[src/rtl/program_counter_stack_if.sv]
// Control/bus bundle between the sequencer (master) and the program counter (slave).
// The sequencer drives the strobes and bits_in; the counter returns pc, bus and stack status.
interface program_counter_stack_if #(
    parameter int WIDTH       = 8,
    parameter int STACK_DEPTH = 4
);
    localparam int SP_W = $clog2(STACK_DEPTH + 1);

    logic             clr_n;
    logic             lp;
    logic             cp;
    logic             ep;
    logic             call;
    logic             ret;
    logic [WIDTH-1:0] bits_in;
    logic [WIDTH-1:0] bits_out;
    logic             bus_oe;
    logic [WIDTH-1:0] pc;
    logic             tc;
    logic [SP_W-1:0]  sp;
    logic             stk_full;
    logic             stk_empty;
    logic             stk_err;

    modport master (
        output clr_n, lp, cp, ep, call, ret, bits_in,
        input  bits_out, bus_oe, pc, tc, sp, stk_full, stk_empty, stk_err
    );

    modport slave (
        input  clr_n, lp, cp, ep, call, ret, bits_in,
        output bits_out, bus_oe, pc, tc, sp, stk_full, stk_empty, stk_err
    );
endinterface

[src/rtl/program_counter_stack.sv]
// WIDTH-bit program counter with clear/load/count/bus enable; the return-address
// stack for call/ret is built only when PC_STACK_EN is defined.
module program_counter_stack #(
    parameter int WIDTH       = 8,
    parameter int STACK_DEPTH = 4
) (
    input logic                    clk,
    input logic                    rst,
    program_counter_stack_if.slave bus
);
    localparam int              SP_W    = $clog2(STACK_DEPTH + 1);
    localparam logic [SP_W-1:0] SP_FULL = SP_W'(STACK_DEPTH);

    typedef enum logic [2:0] {
        OP_HOLD,
        OP_CLEAR,
        OP_RET,
        OP_CALL,
        OP_LOAD,
        OP_COUNT
    } op_e;

    op_e              op;
    logic [WIDTH-1:0] pc_p0;
    logic [WIDTH-1:0] pc_nxt;
    logic [SP_W-1:0]  sp_p0;
    logic             err_p0;
    logic             stk_full;
    logic             stk_empty;
    logic [WIDTH-1:0] top;

    // Exactly one operation per cycle; without the stack call/ret drop out of the chain.
    always_comb begin
        op = OP_HOLD;
        if (!bus.clr_n)   op = OP_CLEAR;
`ifdef PC_STACK_EN
        else if (bus.ret)  op = OP_RET;
        else if (bus.call) op = OP_CALL;
`endif
        else if (bus.lp)   op = OP_LOAD;
        else if (bus.cp)   op = OP_COUNT;
    end

    always_comb begin
        pc_nxt = pc_p0;
        case (op)
            OP_CLEAR: pc_nxt = '0;
            OP_RET:   pc_nxt = stk_empty ? pc_p0 : top;
            OP_CALL:  pc_nxt = stk_full ? pc_p0 : bus.bits_in;
            OP_LOAD:  pc_nxt = bus.bits_in;
            OP_COUNT: pc_nxt = pc_p0 + WIDTH'(1);
            default:  pc_nxt = pc_p0;
        endcase
    end

    always_ff @(posedge clk or posedge rst) begin
        if (rst) pc_p0 <= '0;
        else     pc_p0 <= pc_nxt;
    end

`ifdef PC_STACK_EN
    logic [WIDTH-1:0] stack_mem [STACK_DEPTH];
    logic [SP_W-1:0]  sp_nxt;
    logic             err_nxt;
    logic             push;

    assign stk_full  = (sp_p0 == SP_FULL);
    assign stk_empty = (sp_p0 == '0);

    // Entry sp-1 is the top of stack.
    always_comb begin
        top = '0;
        for (int i = 0; i < STACK_DEPTH; i++) begin
            if (sp_p0 == SP_W'(i + 1)) top = stack_mem[i];
        end
    end

    always_comb begin
        sp_nxt  = sp_p0;
        err_nxt = err_p0;
        push    = 1'b0;
        case (op)
            OP_CLEAR: begin
                sp_nxt  = '0;
                err_nxt = 1'b0;
            end
            OP_RET: begin
                if (stk_empty) err_nxt = 1'b1;
                else           sp_nxt  = sp_p0 - SP_W'(1);
            end
            OP_CALL: begin
                if (stk_full) begin
                    err_nxt = 1'b1;
                end else begin
                    push   = 1'b1;
                    sp_nxt = sp_p0 + SP_W'(1);
                end
            end
            default: ;
        endcase
    end

    // Clear leaves entries in place; they become unreachable once sp returns to 0.
    always_ff @(posedge clk or posedge rst) begin
        if (rst) begin
            sp_p0  <= '0;
            err_p0 <= 1'b0;
            for (int i = 0; i < STACK_DEPTH; i++) stack_mem[i] <= '0;
        end else begin
            sp_p0  <= sp_nxt;
            err_p0 <= err_nxt;
            for (int i = 0; i < STACK_DEPTH; i++) begin
                if (push && sp_p0 == SP_W'(i)) stack_mem[i] <= pc_p0;
            end
        end
    end
`else
    logic unused_strobes;

    assign unused_strobes = bus.call ^ bus.ret;
    assign sp_p0          = '0;
    assign err_p0         = 1'b0;
    assign stk_full       = 1'b0;
    assign stk_empty      = 1'b1;
    assign top            = '0;
`endif

    assign bus.pc        = pc_p0;
    assign bus.sp        = sp_p0;
    assign bus.stk_err   = err_p0;
    assign bus.stk_full  = stk_full;
    assign bus.stk_empty = stk_empty;
    assign bus.bus_oe    = bus.ep;
    assign bus.bits_out  = bus.ep ? pc_p0 : '0;
    assign bus.tc        = (op == OP_COUNT) && (&pc_p0);
endmodule

[src/flat_wrapper.sv]
// flat-port wrapper written by rule: the top's interface ports become plain ports
module program_counter_stack_flat 
#(
    parameter int WIDTH       = 8,
    parameter int STACK_DEPTH = 4
)
  (clk, rst, bus_clr_n, bus_lp, bus_cp, bus_ep, bus_call, bus_ret, bus_bits_in, bus_bits_out, bus_bus_oe, bus_pc, bus_tc, bus_sp, bus_stk_full, bus_stk_empty, bus_stk_err);
  program_counter_stack_if #(.WIDTH(WIDTH), .STACK_DEPTH(STACK_DEPTH)) bus_i ();
  input logic clk;
  input logic rst;
  input wire logic [$bits(bus_i.clr_n)-1:0] bus_clr_n;
  input wire logic [$bits(bus_i.lp)-1:0] bus_lp;
  input wire logic [$bits(bus_i.cp)-1:0] bus_cp;
  input wire logic [$bits(bus_i.ep)-1:0] bus_ep;
  input wire logic [$bits(bus_i.call)-1:0] bus_call;
  input wire logic [$bits(bus_i.ret)-1:0] bus_ret;
  input wire logic [$bits(bus_i.bits_in)-1:0] bus_bits_in;
  output wire logic [$bits(bus_i.bits_out)-1:0] bus_bits_out;
  output wire logic [$bits(bus_i.bus_oe)-1:0] bus_bus_oe;
  output wire logic [$bits(bus_i.pc)-1:0] bus_pc;
  output wire logic [$bits(bus_i.tc)-1:0] bus_tc;
  output wire logic [$bits(bus_i.sp)-1:0] bus_sp;
  output wire logic [$bits(bus_i.stk_full)-1:0] bus_stk_full;
  output wire logic [$bits(bus_i.stk_empty)-1:0] bus_stk_empty;
  output wire logic [$bits(bus_i.stk_err)-1:0] bus_stk_err;
  assign bus_i.clr_n = bus_clr_n;
  assign bus_i.lp = bus_lp;
  assign bus_i.cp = bus_cp;
  assign bus_i.ep = bus_ep;
  assign bus_i.call = bus_call;
  assign bus_i.ret = bus_ret;
  assign bus_i.bits_in = bus_bits_in;
  assign bus_bits_out = bus_i.bits_out;
  assign bus_bus_oe = bus_i.bus_oe;
  assign bus_pc = bus_i.pc;
  assign bus_tc = bus_i.tc;
  assign bus_sp = bus_i.sp;
  assign bus_stk_full = bus_i.stk_full;
  assign bus_stk_empty = bus_i.stk_empty;
  assign bus_stk_err = bus_i.stk_err;
  program_counter_stack #(.WIDTH(WIDTH), .STACK_DEPTH(STACK_DEPTH)) u_core (.clk(clk), .rst(rst), .bus(bus_i));
endmodule
[config.mk]
export PLATFORM = ihp-sg13g2
export DESIGN_NAME = program_counter_stack_flat
export DESIGN_NICKNAME = d
export VERILOG_FILES = /design/src/rtl/program_counter_stack_if.sv /design/src/rtl/program_counter_stack.sv /design/src/flat_wrapper.sv
export SDC_FILE = /design/constraint.sdc
export NUM_CORES = 1
export LEC_CHECK = 0
export BUFFER_PORTS_ARGS = -buffer_cell sg13g2_buf_2
export CAP_MARGIN = 20
export CORE_AREA = 20 20 83 86
export DETAILED_ROUTE_END_ITERATION = 8
export DIE_AREA = 0 0 103 106
export HOLD_SLACK_MARGIN = 0.15
export SETUP_SLACK_MARGIN = 0.4
export SLEW_MARGIN = 0
export SYNTH_ARGS = -nofsm -noshare
export SYNTH_HDL_FRONTEND = slang
export SYNTH_SLANG_ARGS = --single-unit
[constraint.sdc]
create_clock -name clk -period 1.6 [get_ports clk]
set_input_delay 0.16 -clock clk [delete_from_list [all_inputs] [get_ports clk]]
set_output_delay 0.16 -clock clk [all_outputs]
set_load 0.05 [all_outputs]
# Word level (Yosys, flattened, before mapping)
# Cells that the tools add are included.
dict set report word_totals {
  reg_bits 8
  in_bits 16
  out_inout_bits 24
  wordCells 15
}
dict set report op_classes {
  n_addsub 1
  eq_ne 4
  n_mux 5
  n_reduce_logical 4
}
# operator n
set op_table {}
lappend op_table {{$pmux W8 S3} 1}
lappend op_table {{$mux W3} 3}
lappend op_table {{$add A8 B1 Y8 const B} 1}
lappend op_table {{$mux W8} 1}
lappend op_table {{$reduce_and A8 Y1} 1}
lappend op_table {{$eq A3 B3 Y1 const B} 2}
lappend op_table {{$eq A3 B1 Y1 const B} 1}
lappend op_table {{$eq A3 B2 Y1 const B} 1}
lappend op_table {{$reduce_bool A3 Y1} 1}
lappend op_table {{$reduce_or A2 Y1} 1}
lappend op_table {{$logic_and A1 B1 Y1} 1}

# Depth between registers and ports, before layout
dict set report logic_depth {
  ltp_word 6
  mapped_depth 5
  ltp_nobuf 4
}

# Worst setup path before layout
# No wires, ideal clock.
dict set report synth_timing {
  kind {register to output}
  start {reg u_core.pc_p0[1] (netlist: u_core.bus.pc[1])}
  end {out bus_tc}
  t_arrival_ns 0.947
  t_required_ns 1.440
  setup_slack_ns 0.493
  path_stages_with_launch 4
  n_path_buf 0
  path_cell_list {dfrbpq_1 -> nand4_1 -> nor2_1 -> and4_1}
}
dict set report synth_via {
  elab_chain_len 2
}
# element line_no
set synth_rtl {}
lappend synth_rtl {{from (decl)} program_counter_stack.sv:24} ;# logic [WIDTH-1:0] pc_p0;
lappend synth_rtl {{from (signal assigned)} program_counter_stack.sv:58} ;# else pc_p0 <= pc_nxt;
lappend synth_rtl {{$reduce_and A8 Y1} program_counter_stack.sv:135} ;# assign bus.tc = (op == OP_COUNT) && (&pc_p0);
lappend synth_rtl {{$logic_and A1 B1 Y1} program_counter_stack.sv:135}
lappend synth_rtl {{to (decl)} flat_wrapper.sv:21} ;# output wire logic [$bits(bus_i.tc)-1:0] bus_tc;
# Every way passes these cells.

# Worst setup path in the final report
dict set report layout_timing {
  start {reg u_core.pc_p0[3] (netlist: u_core.bus.pc[3])}
  end {out bus_tc}
}
# The elaborated chain is that of the path after synthesis.

==> reports/metrics.csv <==
stage,metric,value,unit
synth,synthesis.area,0.001036,mm^2
synth,synthFlopType,dfrbpq_1,
cts,clock-sinks,8,
drt,routedWlPerCell,24.32,um
cells_and_area,antenna_cells,0,
synth,synth_warnings,1,
cells_and_area,drive_gt1_share,35.19,%
power,swShare,27.48,%
cts,path_clk_slew,0.05,ns
die,initial_core_util,27.45,%
synth,synthTopCellsByArea,"dfrbpq_1, and2_1, xor2_1",
cts,cts_buffers,3,
cells_and_area,fin_cells,108,
power,seqPwrFrac,60.0,%
die,tapCellCount,0,
critical_path,crit_path_max_fanout,5,
cells_and_area,nets,126,
timing,fmax,889.3,MHz
drt,ant_nets,0,
cts,clock_path_buffers,2,
run_status,status,finished clean,
drt,dr.pass1.iters,4,
critical_path,setup.worst_path.end_class,primary output,
cts,insertion_delay,0.15,ns
timing,period_share,70.28,%
synth,yosysUniqueCellTypes,21,
critical_path,cp.arrival,0.96,ns
grt,gr-total-overflow,0,
critical_path,critPathLaunchType,flop,
synth,yosysMostFrequentCell,and2_1,
die,die_y,106,um
synth,postSynthAreaPerCell,13.81,um^2
cts,clock-root-buffer,buf_2,
drt,wirelength,2627,um
cts,hold_buffers,0,
timing,drv_fanout,0,
drt,drt_iter0_drc,21,
drt,wl_metal2,1241,um
timing,fin_setup_tns,0,ns
synth,synth_top_cell_area_share,37.83,%
synth,ys_ff_latch,8,
power,clkPwrFrac,16.0,%
power,switchingPower,137.1,uW
hold_path,hold_path_class,in -> reg,
cells_and_area,final_util,35.29,%
placed_design,gp_congestion,0.5827,
timing,rsz0062_at_grt,false,
drt,drc,0,
die,core_area,0.003774,mm^2
synth,yosysSeqAreaShare,37.83,%
timing,hold_viol,0,
grt,grt_antenna_before_repair,0,
die,rows,16,
flow_run,max_cap_violations,0,
die,io_pins,40,
timing,finClkSkew,0.0006931,ns
critical_path,cp_cell_sequence,"nand4_1, nor2_1, and4_1, buf_4",
grt,grt_pass1_wl,3772,um
timing,timing.final.ws_setup,0.4755,ns
timing,max_slew.worst_pin.slew,0.2096,ns
synth,synthCells,75,
power,power_frac_comb,24.0,%
placed_design,place_inst,105,
grt,gr-usage-all-layers,3.333,%
placed_design,post-place-ws,0.5855,ns
drt,wl_metal3,1309,um
power,ir_drop,0.002954,V
cells_and_area,fill_cells,262,
drt,dr_wl_metal4,76,um
timing,period_minus_slack,1.124,ns
drt,vias,569,
cells_and_area,syn_to_final_growth,28.55,%
synth,synthTopCellsByCount,"and2_1, dfrbpq_1, o21ai_1",
power,powerDensity,374.6,mW/mm^2
grt,first_global_vias,569,
timing,slew_violations,0,
critical_path,cp.required,1.44,ns
cells_and_area,largest_register_ffs,8,
power,p_int,361.6,uW
placed_design,portBuffers,31,
cts,cts.htree.levels,1,
die,dieWidth,103,um
die,dieArea,0.01092,mm^2
critical_path,slowest_stage,dfrbpq_1,
synth,yosysTopAreaCell,dfrbpq_1,
critical_path,critPathKind,reg -> out,
critical_path,slowest_delay,0.23,ns
power,power.leakage,0.1574,uW
placed_design,hpwl,2208,um
timing,finalSetupViolCount,0,
drt,vias_per_cell,5.269,
grt,grt_start_max_net_pins,9,
cts,tritoncts,built,
timing,max_slew_margin,91.64,%
==> worst max-delay path: cells and delay by family (launching register included) <==
kind                   cells  cell delay (ns)
flip-flops                 1             0.23
AND/OR/NAND/NOR            3             0.45
buffers and inverters      1             0.13
==> logic make-up (layout without fill, tap and decap cells) <==
| logic type | after synthesis | after routing | synth area share, % |
|---|---|---|---|
| other | 2 | 6 | 1.401 |
| XOR/XNOR | 7 | 7 | 9.807 |
| buffers and inverters | 12 | 41 | 9.632 |
| AO/OA/AOI/OAI | 13 | 13 | 11.38 |
| flip-flops | 8 | 8 | 37.83 |
| AND/OR/NAND/NOR | 33 | 33 | 29.95 |
==> layout by cell type (no fill, tap or decap) <==
cell type	Yosys	routed
nand2_1	6	6
nand3_1	3	3
nor2b_1	1	1
xor2_1	6	6
nand4_1	3	3
inv_1	3	3
tielo	1	5
a21oi_1	5	5
tiehi	1	1
xnor2_1	1	1
and3_1	1	1
and2_1	12	12
or3_1	1	1
nand2b_1	3	3
buf_2	1	33
o21ai_1	8	8
nor2_1	1	1
buf_1	7	4
buf_4	0	1
dfrbpq_1	8	4
and4_1	2	2
dfrbpq_2	0	4
==> metrics by stage <==
stage	area (um^2)	hold WS, ns	total power [uW]
floorplan	1065	0.2465	385.3
detailed placement	1292	0.3254	420.5
global placement	1292	0.3149	418.1
finish	1332	0.2041	498.8
global route	1332	0.2052	519.2
CTS	1319	0.1975	499.3
==> final timing paths <==
check	end	from	slack (ns)	depth (start not counted)
setup reg to reg	u_core.bus.pc[6]	u_core.bus.pc[3]	0.66	4
setup / recovery	bus_tc	u_core.bus.pc[3]	0.48	4
hold reg to reg	u_core.bus.pc[7]	u_core.bus.pc[7]	0.34	2
hold / removal	u_core.bus.pc[6]	bus_bits_in[6]	0.20	3
max in group asynchronous	u_core.bus.pc[7]	rst	1.20	2
min in group asynchronous	u_core.bus.pc[1]	rst	0.38	2
==> power groups by stage <==
stage	Combinational, uW	Sequential, uW	Clock, uW
6_report	120	299	79.9
5_1_grt	128	300	90.9
4_1_cts	120	297	82.4
3_5_place_dp	120	301	0
3_3_place_gp	118	300	0
2_1_floorplan	66.1	319	0
==> routing by layer <==
metal / vias up / track usage [%] / share of wire [%]
Metal4: 0 / 0 / 2.9
Metal1: 307 / - / -
Metal3: 16 / 6.024 / 50
Metal2: 246 / 7.494 / 47
Metal5: - / 0 / 0
==> final cells by class <==
type | instances | area, um^2 | area share (%)
inverters | 3 | 16.33 | 1.226
multi-input cells | 53 | 529.8 | 39.78
repair buffers | 35 | 315.7 | 23.71
clock buffers | 3 | 27.22 | 2.044
tie cells | 6 | 43.55 | 3.270
flip-flops and latches | 8 | 399.2 | 29.97
==> timing repair <==
| item | 4_1_cts | 5_1_grt |
|---|---|---|
| gates resized for setup | 0 | 5 |
| setup buffers | 0 | 0 |
| setup endpoints to repair | 0 | 1 |
Note: power is estimated with default switching activity, not from simulation.
